<file path="config.mk">
export PLATFORM = ihp-sg13g2
export DESIGN_NAME = command_sequencer
export DESIGN_NICKNAME = d
export VERILOG_FILES = /design/src/rtl/command_sequencer.sv
export SDC_FILE = /design/constraint.sdc
export NUM_CORES = 1
export LEC_CHECK = 0
export BUFFER_PORTS_ARGS = -buffer_cell sg13g2_buf_2
export CORE_MARGIN = 18
export CORE_UTILIZATION = 56
export DETAILED_ROUTE_END_ITERATION = 6
export PLACE_DENSITY = 0.88
export SYNTH_ARGS = -nofsm -noshare
export SYNTH_HDL_FRONTEND = slang
export SYNTH_SLANG_ARGS = --single-unit
</file>
<file path="constraint.sdc">
create_clock -name clk_i -period 6.8 [get_ports clk_i]
set_input_delay 1.02 -clock clk_i [delete_from_list [all_inputs] [get_ports clk_i]]
set_output_delay 1.02 -clock clk_i [all_outputs]
set_load 0.005 [all_outputs]
</file>
<file path="src/rtl/command_sequencer.sv">
// Command sequencer: runs decoded SPI commands (write, read, N-beat stream read)
// as the sole master on the peripheral bus and returns read data / stream beats.
module command_sequencer #(
  parameter int unsigned ADDR_W      = 24,
  parameter int unsigned DATA_W      = 32,
  parameter int unsigned TIMEOUT_CYC = 255
) (
  input  logic              clk_i,
  input  logic              rst_i,
  input  logic              cmd_valid_i,
  input  logic [7:0]        instruction_i,
  input  logic [ADDR_W-1:0] address_i,
  input  logic [DATA_W-1:0] value_i,
  output logic              cmd_ready_o,
  output logic              bus_req_o,
  output logic              bus_we_o,
  output logic [ADDR_W-1:0] bus_addr_o,
  output logic [DATA_W-1:0] bus_wdata_o,
  input  logic              bus_ack_i,
  input  logic [DATA_W-1:0] bus_rdata_i,
  output logic [DATA_W-1:0] result_o,
  output logic [DATA_W-1:0] stream_o,
  output logic              stream_valid_o,
  input  logic              stream_ready_i,
  output logic [3:0]        status_o
);

  localparam int unsigned TO_W  = $clog2(TIMEOUT_CYC + 1);
  localparam int unsigned CNT_W = 8;

  localparam logic [7:0] OP_NOP    = 8'h00;
  localparam logic [7:0] OP_WRITE  = 8'h01;
  localparam logic [7:0] OP_READ   = 8'h02;
  localparam logic [7:0] OP_STREAM = 8'h03;

  typedef enum logic [1:0] {IDLE, ISSUE, S_ISSUE, S_HOLD} state_t;

  state_t              state_q, state_d;
  logic [TO_W-1:0]     to_cnt_q, to_cnt_d;
  logic [CNT_W-1:0]    remaining_q, remaining_d;
  logic                req_d, we_d, svalid_d, ready_d;
  logic [ADDR_W-1:0]   addr_d;
  logic [DATA_W-1:0]   wdata_d, result_d, stream_d;
  logic                done_d, timeout_d, illegal_d;

  logic accept_c, ack_c, expire_c;

  assign accept_c = (state_q == IDLE) && cmd_valid_i;
  assign ack_c    = bus_req_o && bus_ack_i;
  assign expire_c = bus_req_o && !bus_ack_i && (to_cnt_q == TO_W'(TIMEOUT_CYC - 1));

  // State and registered outputs; reset drops every bus/stream strobe at once
  always_ff @(posedge clk_i or posedge rst_i) begin
    if (rst_i) begin
      state_q        <= IDLE;
      to_cnt_q       <= '0;
      remaining_q    <= '0;
      cmd_ready_o    <= 1'b1;
      bus_req_o      <= 1'b0;
      bus_we_o       <= 1'b0;
      bus_addr_o     <= '0;
      bus_wdata_o    <= '0;
      result_o       <= '0;
      stream_o       <= '0;
      stream_valid_o <= 1'b0;
      status_o       <= '0;
    end else begin
      state_q        <= state_d;
      to_cnt_q       <= to_cnt_d;
      remaining_q    <= remaining_d;
      cmd_ready_o    <= ready_d;
      bus_req_o      <= req_d;
      bus_we_o       <= we_d;
      bus_addr_o     <= addr_d;
      bus_wdata_o    <= wdata_d;
      result_o       <= result_d;
      stream_o       <= stream_d;
      stream_valid_o <= svalid_d;
      status_o       <= {illegal_d, timeout_d, done_d, !ready_d};
    end
  end

  // Next-state selection
  always_comb begin
    state_d = state_q;
    case (state_q)
      IDLE: begin
        if (accept_c) begin
          if (instruction_i == OP_WRITE || instruction_i == OP_READ) begin
            state_d = ISSUE;
          end else if (instruction_i == OP_STREAM && value_i[CNT_W-1:0] != '0) begin
            state_d = S_ISSUE;
          end
        end
      end
      ISSUE: begin
        if (ack_c || expire_c) state_d = IDLE;
      end
      S_ISSUE: begin
        if (ack_c)         state_d = S_HOLD;
        else if (expire_c) state_d = IDLE;
      end
      S_HOLD: begin
        if (stream_ready_i) state_d = (remaining_q == CNT_W'(1)) ? IDLE : S_ISSUE;
      end
      default: state_d = IDLE;
    endcase
  end

  // Next values of the registered outputs, datapath and status flags
  always_comb begin
    to_cnt_d    = bus_req_o ? to_cnt_q + TO_W'(1) : '0;
    remaining_d = remaining_q;
    req_d       = bus_req_o;
    we_d        = bus_we_o;
    addr_d      = bus_addr_o;
    wdata_d     = bus_wdata_o;
    result_d    = result_o;
    stream_d    = stream_o;
    svalid_d    = stream_valid_o;
    done_d      = status_o[1];
    timeout_d   = status_o[2];
    illegal_d   = status_o[3];
    ready_d     = (state_d == IDLE);

    case (state_q)
      IDLE: begin
        if (accept_c) begin
          done_d      = 1'b0;
          timeout_d   = 1'b0;
          illegal_d   = 1'b0;
          addr_d      = address_i;
          wdata_d     = value_i;
          remaining_d = value_i[CNT_W-1:0];
          to_cnt_d    = '0;
          case (instruction_i)
            OP_NOP:   done_d = 1'b1;
            OP_WRITE: begin req_d = 1'b1; we_d = 1'b1; end
            OP_READ:  begin req_d = 1'b1; we_d = 1'b0; end
            OP_STREAM: begin
              we_d = 1'b0;
              if (value_i[CNT_W-1:0] == '0) done_d = 1'b1;
              else                          req_d  = 1'b1;
            end
            default:  illegal_d = 1'b1;
          endcase
        end
      end
      ISSUE: begin
        if (ack_c) begin
          req_d  = 1'b0;
          done_d = 1'b1;
          if (!bus_we_o) result_d = bus_rdata_i;
        end else if (expire_c) begin
          req_d     = 1'b0;
          timeout_d = 1'b1;
        end
      end
      S_ISSUE: begin
        if (ack_c) begin
          req_d    = 1'b0;
          stream_d = bus_rdata_i;
          svalid_d = 1'b1;
        end else if (expire_c) begin
          req_d     = 1'b0;
          timeout_d = 1'b1;
        end
      end
      S_HOLD: begin
        if (stream_ready_i) begin
          svalid_d    = 1'b0;
          remaining_d = remaining_q - CNT_W'(1);
          addr_d      = bus_addr_o + ADDR_W'(4);
          if (remaining_q == CNT_W'(1)) begin
            done_d = 1'b1;
          end else begin
            req_d    = 1'b1;
            to_cnt_d = '0;
          end
        end
      end
      default: ;
    endcase
  end

endmodule

</file>
==> out/metrics.yaml, run 1 <==
floorplan.initialDensity_pct: 56.7
fin_tns_setup_ps: 0
grt_antenna_before_repair: 0
timing.rr.end: "bus_wdata_o[12]"
via_count: 5476
wl_per_cell_um: 32.7
antenna_violating_nets_post_route: 0
die_width_um: 181
ys_ff_latch: 146
antenna_cells_inserted: 0
hold-worst-slack_ps: 292
post_cts_hold_buffer_count: 0
drc_violations: 0
die_y_um: 181
cts.clk_slew.worst_paths_ps: 20
die_area_sq_um: 32800
floorplan.core_area_sq_um: 20800
placement_rows: 38
synth_top_area_share_pct: 60.7
failed_checks: "fanout limit"
rsz_0062_raised_after_global_routing: "false"
synth_mux_area_share_pct: 15.6
run_status: "finished, violations left"
numClockSinks: 146
maxSlewViolCount: 0
layout_commonest_cell: "buf_2"
worst-endpoint-required_ps: 7030
initial_detailed_routing_violation_count: 395
timing.clock.skew_ps: 17.8
ios: 229
number_of_global_route_vias_before_repair: 5580
synthesis.yosys.warnings: 1
grt_start_max_net_pins: 17
number_of_max_fanout_violations_in_the_final_report: 1
port_buffers: 228
timing.max_slew.rel_slack_pct: 79.1
hpwl_um: 21600
cts_setup_buffers: 0
vias_per_cell: 6.37
worstRegToRegCells: 6
reg2reg_from: "state_q[0]"
timing.critical_path.to_type: "flop"
synth_compound_area_share_pct: 8.38
timing.final.crit_period_ps: 2240
worstMarginPinSlew_ps: 524
netlist_area_sq_um: 11800
cts_resized: 0
synthFlopType: "dfrbpq_1"
critical_path_arrival_ps: 2470
grt_first_pass_wirelength_um: 42900
number_of_instances_on_the_worst_hold_path: 2
drv_cap: 0
synth_comb_area_leader: "multiplexers"
rrSetupSlack_ps: 5060
ir_drop_v: 0.00409
worstSkewPairLatency_ps: 370
power.density_cell_area_nw_per_um2: 238
report.final.setup_viol: 0
hold_path_startpoint: "status_o[2]"
startpoint: "cmd_valid_i"
cts-root-buf: "buf_8"
drive_above_1_share_pct: 32.6
timing_hold_violations_final: 0
clock_tree.buffer_depth: 3
synth_sequential_area_ratio_pct: 60.7
clock.fmax_ghz: 0.446
synth_top_area_cell: "dfrbpq_1"
gr-usage-all-layers_pct: 11.4
yosys.cell_types.count: 30
tritoncts: "built"
util_after_layout_pct: 74.9
hold_path.class: "flop to flop"
synth_simple_gate_area_share_pct: 10.6
h-tree-depth: 5
n_fill_cell: 784
worst_setup_path_start_kind: "input pin"
worst_hold_path.endpoint: "status_o[2]"
power_mw: 3.71
yosys-top-cells-area: "dfrbpq_1 61%, mux2_1 16%, o21ai_1 3.2%, a21oi_1 2.5%, nand3_1 1.6%"
area_delta_synth_final_pct: 32.0
cts_made_buffers: 49
overflow: 0
final_cell_mix: "228 x buf_2, 146 x dfrbpq_1, 101 x mux2_1"
syn_area_per_cell_sq_um: 21.6
nets: 949
worst-path-max-fanout: 8
criticalPathCategory: "input pin to flop"
timing.final.crit_share_pct: 32.9
fraction_of_synthesized_cell_area_in_xor_and_xnor_cells_pct: 1.11
syn_inst: 546
well_tap_count: 0
syn_nets: 647
gpl.final_weighted_congestion: 0.593
routed_wirelength_um: 28100
detailedRoute.firstPassIterationCount: 4
leakage_power_nw: 473
[registers in the layout (all words and copies together), names as in the netlist, 2 cells and up]
name,count
remaining_q,8
stream_o,32
result_o,32
state_q,2
status_o,4
bus_wdata_o,32
to_cnt_q,8
bus_addr_o,24
[final cells by class]
class	instances	area (sq um)	area share, %
clock inverter	14	76.2	0.490
sequential	146	7150	46.0
timing repair buffer	287	2500	16.1
inverter	21	114	0.735
multi-input combinational	343	4200	27.0
clock buffer	49	1500	9.68
[logic make-up (layout without fill, tap and decap cells)]
family	count (synthesis)	in the layout
DFF	146	146
and+or+nand+nor	133	133
muxes	101	101
AOI/OAI and AO/OA	100	100
buffers and inverters	57	371
xor gates and xnor gates	9	9
[critical path, stage by stage]
cell	delay, ps
buf_2	60
nand2b_1	150
nor2_1	280
buf_1	250
buf_1	240
buf_1	260
mux2_1	220
[worst max-delay path by stage]
stage / cells past startpoint / slack (ps) / end
global route: 7 / 4480 / bus_wdata_o[12]
CTS: 7 / 4590 / bus_wdata_o[12]
detailed placement: 7 / 4210 / bus_wdata_o[13]
global placement: 6 / 4320 / stream_o[14]
floorplan: 1 / 3080 / bus_addr_o[0]
finish: 7 / 4560 / bus_wdata_o[12]
[per-layer routing]
metal	share of wire (%)	track usage, %	vias to the layer above	wire [um]
Metal1	-	-	2693	-
Metal2	53	29.3	2611	14800
Metal3	44	17.6	167	12200
Metal4	3.5	0.164	5	994
Metal5	0.23	0.0530	-	65
[power by group]
part / switching, mW / internal [mW]
clock: 0.311 / 0.703
sequential: 0.180 / 1.67
combinational: 0.401 / 0.444
[synth_stat cells, types with 3 or more instances]
library cell and number:
a21o_1 9, a21oi_1 32, a221oi_1 4, a22oi_1 14, and2_1 14, and3_1 4
and4_1 4, buf_1 24, buf_2 10, dfrbpq_1 146, inv_1 21, mux2_1 101
nand2_1 18, nand2b_1 6, nand3_1 21, nand4_1 16, nor2_1 25, nor2b_1 3
nor3_1 9, o21ai_1 41, or2_1 3, or4_1 3, xnor2_1 4, xor2_1 5
[metrics by stage]
step	worst slack, ps	cells	instance area, sq um
after global placement	4320	797	14000
final	4560	860	15500
after floorplan	3080	546	11800
after detailed placement	4210	797	14000
after global routing	4480	860	15500
after CTS	4590	860	15500
Note: power is estimated with default switching activity, not from simulation.
==> inputs of run 2 (changes only) <==
--- a/config.mk
+++ b/config.mk
@@ -7,9 +7,9 @@
 export LEC_CHECK = 0
 export BUFFER_PORTS_ARGS = -buffer_cell sg13g2_buf_2
 export CORE_MARGIN = 18
-export CORE_UTILIZATION = 56
+export CORE_UTILIZATION = 47
 export DETAILED_ROUTE_END_ITERATION = 6
-export PLACE_DENSITY = 0.88
+export PLACE_DENSITY = 0.79
 export SYNTH_ARGS = -nofsm -noshare
 export SYNTH_HDL_FRONTEND = slang
 export SYNTH_SLANG_ARGS = --single-unit
==> constraint.sdc (replaced) <==
create_clock -name clk_i -period 1.9 [get_ports clk_i]
set_input_delay 0.285 -clock clk_i [delete_from_list [all_inputs] [get_ports clk_i]]
set_output_delay 0.285 -clock clk_i [all_outputs]
set_load 0.005 [all_outputs]
==> out/metrics.yaml, run 2 (synthesized netlist as in run 1, its figures left out) <==
run_status: "finished, violations left"
failed_checks: "fanout limit"
rrSetupSlack_ps: 410  # -4650 ps
reg2reg_from: "bus_addr_o[2]"
hold_path.class: "input pin to flop"
power_mw: 13.3  # +260%
nets: 958  # +0.95%
cts_setup_buffers: 0  # unchanged
floorplan.initialDensity_pct: 48.1  # -8.6 points
drive_above_1_share_pct: 33.1  # +0.58 points
critical_path.most_common_cell: "nor3_1"
power.density_cell_area_nw_per_um2: 847  # +260%
clock.fmax_ghz: 0.673
timing.critical_path.to_type: "flop"
hold-worst-slack_ps: 90.9  # -201 ps
h-tree-depth: 5  # unchanged
switching_power_mw: 3.15  # +250%
crit_path_cell_trace: "nand4_1, nor4_2, buf_1, and4_1, nor3_1, nor3_1"
layout_top_registers: "bus_wdata_o x32, result_o x32, stream_o x32"
worst_hold_path.endpoint: "bus_addr_o[2]"
routed_wirelength_um: 28000  # -0.11%
timing.critical_path.slowest_stage_cell: "nand4_1"
grt_start_max_net_pins: 17  # unchanged
grt_first_pass_wirelength_um: 42000  # -2.3%
critical-path-top-delay-family: "simple AND/OR/NAND/NOR gates"
worst-path-buf-inv: 1  # -3
worstSkewPairLatency_ps: 370  # about the same
overflow: 0  # unchanged
die_y_um: 194  # +7.3%
port_buffers: 228  # unchanged
floorplan.core_area_sq_um: 24500  # +18%
comb_power_share_pct: 23.0  # +0.2 points
grt_antenna_before_repair: 0  # unchanged
layout_commonest_cell: "buf_2"
leakage_power_nw: 683  # +44%
worstMarginPinSlew_ps: 387  # -137 ps
ir_drop_v: 0.00863  # +110%
antenna_violating_nets_post_route: 0  # unchanged
post_cts_hold_buffer_count: 0  # unchanged
well_tap_count: 0  # unchanged
timing_hold_violations_final: 0  # unchanged
cts-root-buf: "buf_8"
report.final.setup_viol: 0  # unchanged
worst-endpoint-required_ps: 2130  # -4900 ps
drv_cap: 0  # unchanged
tritoncts: "built"
die_width_um: 194  # +7.3%
number_of_instances_on_the_worst_hold_path: 3  # +1
criticalPathCategory: "flop to flop"
final_cell_mix: "234 x buf_2, 146 x dfrbpq_1, 101 x mux2_1"
placement_rows: 41  # +7.9%
fin_tns_setup_ps: 0  # unchanged
drc_violations: 0  # unchanged
timing.final.crit_share_pct: 78.2
timing.rr.end: "bus_addr_o[19]"
timing.final.crit_period_ps: 1490
ios: 229  # unchanged
hpwl_um: 21400  # -0.82%
wl_per_cell_um: 32.3  # -1.1%
power_switching_share_pct: 23.7  # -0.33 points
cts_resized: 0  # unchanged
numClockSinks: 146  # unchanged
worst_setup_path_start_kind: "flop"
seq_power_share_pct: 49.7  # about the same
gpl.final_weighted_congestion: 0.557  # -6.1%
number_of_global_route_vias_before_repair: 5639  # +1.1%
worstRegToRegCells: 6  # unchanged
vias_per_cell: 6.17  # -3.1%
cts.clk_slew.worst_paths_ps: 30  # about the same
die_area_sq_um: 37800  # +15%
hold_path_startpoint: "address_i[2]"
initial_detailed_routing_violation_count: 322  # -18%
rsz_0062_raised_after_global_routing: "false"
area_delta_synth_final_pct: 32.8
worst-path-max-fanout: 8  # unchanged
pwr-share-clk_pct: 27.2  # -0.2 points
gr-usage-all-layers_pct: 9.75  # -1.7 points
cts_made_buffers: 49  # unchanged
critical_path_arrival_ps: 1720  # -750 ps
antenna_cells_inserted: 0  # unchanged
maxSlewViolCount: 0  # unchanged
clock_tree.buffer_depth: 3  # unchanged
power_report.internal_total_mw: 10.1  # +260%
number_of_max_fanout_violations_in_the_final_report: 1  # unchanged
detailedRoute.firstPassIterationCount: 4  # unchanged
via_count: 5364  # -2.0%
timing.max_slew.rel_slack_pct: 84.6  # +5.5 points
critical_path_s_largest_stage_delay_ps: 290  # about the same
timing.clock.skew_ps: 4.88  # -12.9 ps
run 2: how the worst max path moves through the flow:
stage | start | slack, ps | to | cells after the start
floorplan | rst_i | 140 | bus_addr_o[0] | 1
global placement | bus_addr_o[2] | 480 | bus_addr_o[19] | 6
detailed placement | cmd_valid_i | 440 | bus_wdata_o[9] | 6
CTS | bus_addr_o[2] | 430 | bus_addr_o[18] | 6
global route | bus_addr_o[2] | 290 | bus_addr_o[18] | 6
finish | bus_addr_o[2] | 410 | bus_addr_o[19] | 6
run 2: final cells by class:
class,count,area [sq um]
clock buffer,49,1500
clock inverter,14,76.2
timing repair buffer,296,2590
multi-input combinational,343,4200
fill,1141,8840
sequential,146,7150
inverter,21,116
run 2: worst reg2reg max path: stages (launching register included):
cell	delay (ps)
dfrbpq_1	260
nand4_1	290
nor4_2	280
buf_1	210
and4_1	190
nor3_1	40
nor3_1	90
run 2: metal layers:
layer	wire (um)	global-route usage [%]	up-vias
Metal1	-	-	2703
Metal2	14700	24.2	2541
Metal3	12800	15.6	118
Metal5	1	0	-
Metal4	562	0.118	2
run 2: per-stage QoR:
step | worst slack (ps) | instances | area [sq um] | utilization (%)
6_report | 414 | 869 | 15600 | 63.9
5_1_grt | 289 | 869 | 15600 | 63.9
4_1_cts | 433 | 869 | 15600 | 63.9
3_5_place_dp | 438 | 806 | 14100 | 57.4
3_3_place_gp | 480 | 806 | 14100 | 57.4
2_1_floorplan | 136 | 546 | 11800 | -
run 2: power by group through the flow:
stage	Sequential, mW	Combinational [mW]	Clock [mW]
2_1_floorplan	6.44	1.62	0
3_3_place_gp	6.56	2.94	0
3_5_place_dp	6.60	3.02	0
4_1_cts	6.59	3.07	3.63
5_1_grt	6.70	3.33	3.78
6_report	6.59	3.05	3.61
==> inputs of run 3 (changes only) <==
==> constraint.sdc (replaced) <==
create_clock -name clk_i -period 1.3 [get_ports clk_i]
set_input_delay 0.195 -clock clk_i [delete_from_list [all_inputs] [get_ports clk_i]]
set_output_delay 0.195 -clock clk_i [all_outputs]
set_load 0.005 [all_outputs]
==> out/metrics.yaml, run 3 (synthesized netlist as in run 1, its figures left out) <==
die_width_um: 194  # unchanged
timing.final.crit_period_ps: 1220  # -264 ps
grt_start_max_net_pins: 17  # unchanged
worstRegToRegCells: 7  # +1
port_buffers: 228  # unchanged
timing.final.ws_setup_ps: 78.6  # -336 ps
timing.max_slew.rel_slack_pct: 86.3  # +1.7 points
leakage_power_nw: 647  # -5.4%
tritoncts: "built"
final_cell_mix: "249 x buf_2, 145 x dfrbpq_1, 101 x mux2_1"
register_area_sq_um: 7150  # about the same
worst-endpoint-required_ps: 1540  # -590 ps
critical_path_arrival_ps: 1460  # -260 ps
timing.critical_path.slowest_stage_cell: "dfrbpq_1"
nets: 1019  # +6.4%
hpwl_um: 22500  # +5.1%
drive_above_1_share_pct: 33.7  # +0.51 points
vias_per_cell: 6.04  # -2.2%
floorplan.initialDensity_pct: 48.1  # unchanged
critical_path_s_largest_stage_delay_ps: 200  # -90 ps
n_fill_cell: 1105  # -3.2%
failed_checks: "fanout limit"
number_of_global_route_vias_before_repair: 5680  # +0.73%
hold_path.class: "input pin to flop"
die_y_um: 194  # unchanged
drv_cap: 0  # unchanged
comb_power_share_pct: 24.9  # +1.9 points
area_delta_synth_final_pct: 39.9
worst-path-buf-inv: 2  # +1
maxSlewViolCount: 0  # unchanged
overflow: 0  # unchanged
clock.fmax_ghz: 0.819  # +22%
criticalPathCategory: "flop to flop"
layout_commonest_cell: "buf_2"
detailedRoute.firstPassIterationCount: 5  # +1
rsz_0062_raised_after_global_routing: "false"
grt_first_pass_wirelength_um: 42400  # +1.1%
critical-path-top-delay-family: "simple AND/OR/NAND/NOR gates"
timing.clock.skew_ps: 7.32  # +2.44 ps
power_switching_share_pct: 24.0  # +0.28 points
well_tap_count: 0  # unchanged
floorplan.core_area_sq_um: 24500  # unchanged
rrSetupSlack_ps: 80  # -340 ps
fin_tns_setup_ps: 0  # unchanged
via_count: 5614  # +4.7%
antenna_violating_nets_post_route: 0  # unchanged
dp_worst_setup_slack_ps: 18.8  # -420 ps
metal4RoutedLength_um: 1020  # +81%
ir_drop_v: 0.0121  # +41%
cts_made_buffers: 49  # unchanged
numClockSinks: 146  # unchanged
grt_antenna_before_repair: 0  # unchanged
die_area_sq_um: 37800  # unchanged
gr-usage-all-layers_pct: 9.99  # +0.24 points
wl_per_cell_um: 31.9  # -1.2%
timing.critical_path.to_type: "flop"
wirelength_metal2_um: 15600  # +6.1%
drc_violations: 0  # unchanged
power_report.internal_total_mw: 15.0  # +48%
switching_power_mw: 4.74  # +51%
report.final.setup_viol: 0  # unchanged
antenna_cells_inserted: 0  # unchanged
worstMarginPinSlew_ps: 344  # -43.5 ps
routed_wirelength_um: 29700  # +5.8%
clock_tree.buffer_depth: 3  # unchanged
layout_top_registers: "bus_wdata_o x32, result_o x32, stream_o x32"
multi_input_area_sq_um: 4220  # +0.43%
cp_num_cells: 7  # +1
worst_setup_path_start_kind: "flop"
cts-root-buf: "buf_8"
ios: 229  # unchanged
worst-path-max-fanout: 6  # -2
run_status: "finished, violations left"
number_of_max_fanout_violations_in_the_final_report: 1  # unchanged
initial_detailed_routing_violation_count: 328  # +1.9%
metal3WireLength_um: 13100  # +2.2%
placement_rows: 41  # unchanged
pwr-share-clk_pct: 26.7  # -0.5 points
crit_path_cell_trace: "nand4_1, buf_1, nor3_2, buf_2, nand4_1, o21ai_1, a21oi_1"
timing_hold_violations_final: 0  # unchanged
critical_path.most_common_cell: "nand4_1"
power.density_cell_area_nw_per_um2: 1200  # +41%
power_mw: 19.7  # +49%
timing.final.crit_share_pct: 94.0  # +16 points
number_of_instances_on_the_worst_hold_path: 3  # unchanged
worstSkewPairLatency_ps: 370  # about the same
cts.clk_slew.worst_paths_ps: 30  # about the same
gpl.final_weighted_congestion: 0.556  # -0.23%
h-tree-depth: 5  # unchanged
seq_power_share_pct: 48.4  # -1.3 points
run 3: cell types whose count changed in the layout (fill, tap and decap cells not counted), sizes merged:
| cell | delta |
|---|---|
| buf | +32 |
| dlygate4sd3 | +29 |
run 3: what timing repair did:
| item | CTS | global route |
|---|---|---|
| endpoints found under the hold margin | 12 | 18 |
| endpoints found under the setup margin | 0 | 43 |
| hold buffers | 11 | 18 |
| setup buffers | 0 | 3 |
| gates resized for setup | 0 | 8 |
run 3: path summary, 6_finish.rpt:
kind,from,endpoint
worst max register to register,bus_addr_o[9],bus_addr_o[15]
max in group asynchronous,rst_i,status_o[3]
worst min register to register,status_o[2],status_o[2]
min in group asynchronous,rst_i,bus_addr_o[16]
worst max-delay path,bus_addr_o[9],bus_addr_o[15]
worst min-delay path,address_i[16],bus_addr_o[16]
run 3: final cells by class:
cell class              count  share of cell area [%]
clock buffers              49                    9.13
clock inverters            14                   0.463
inverters                  21                   0.727
multi-input cells         343                    25.6
flip-flops and latches    146                    43.4
repair buffers            357                    20.7
run 3: layer usage:
| metal | track usage [%] | share of wire (%) | up-vias |
|---|---|---|---|
| Metal1 | - | - | 2828 |
| Metal2 | 24.9 | 53 | 2613 |
| Metal3 | 16.0 | 44 | 173 |
| Metal4 | 0 | 3.4 | 0 |
| Metal5 | 0 | 0 | - |
run 3: metrics by stage:
stage / hold WS [ps] / util, % / area, sq um / cells
after CTS: 1.52 / 65.9 / 16100 / 909
after detailed placement: 283 / 58.7 / 14400 / 835
after global routing: 0.746 / 67.3 / 16500 / 930
after floorplan: 267 / - / 11800 / 546
after global placement: 280 / 58.7 / 14400 / 835
final: 15.7 / 67.3 / 16500 / 930
run 3: power groups by stage:
stage | Clock (mW) | Combinational (mW) | Sequential (mW)
after detailed placement | 0 | 4.77 | 9.56
after floorplan | 0 | 2.37 | 9.39
after global routing | 5.54 | 5.34 | 9.70
after CTS | 5.31 | 4.84 | 9.53
after global placement | 0 | 4.61 | 9.47
final | 5.28 | 4.91 | 9.54
run 3: worst min-delay path, stage by stage:
cell and delay [ps]:
buf_2 70, inv_1 30, a21oi_1 60
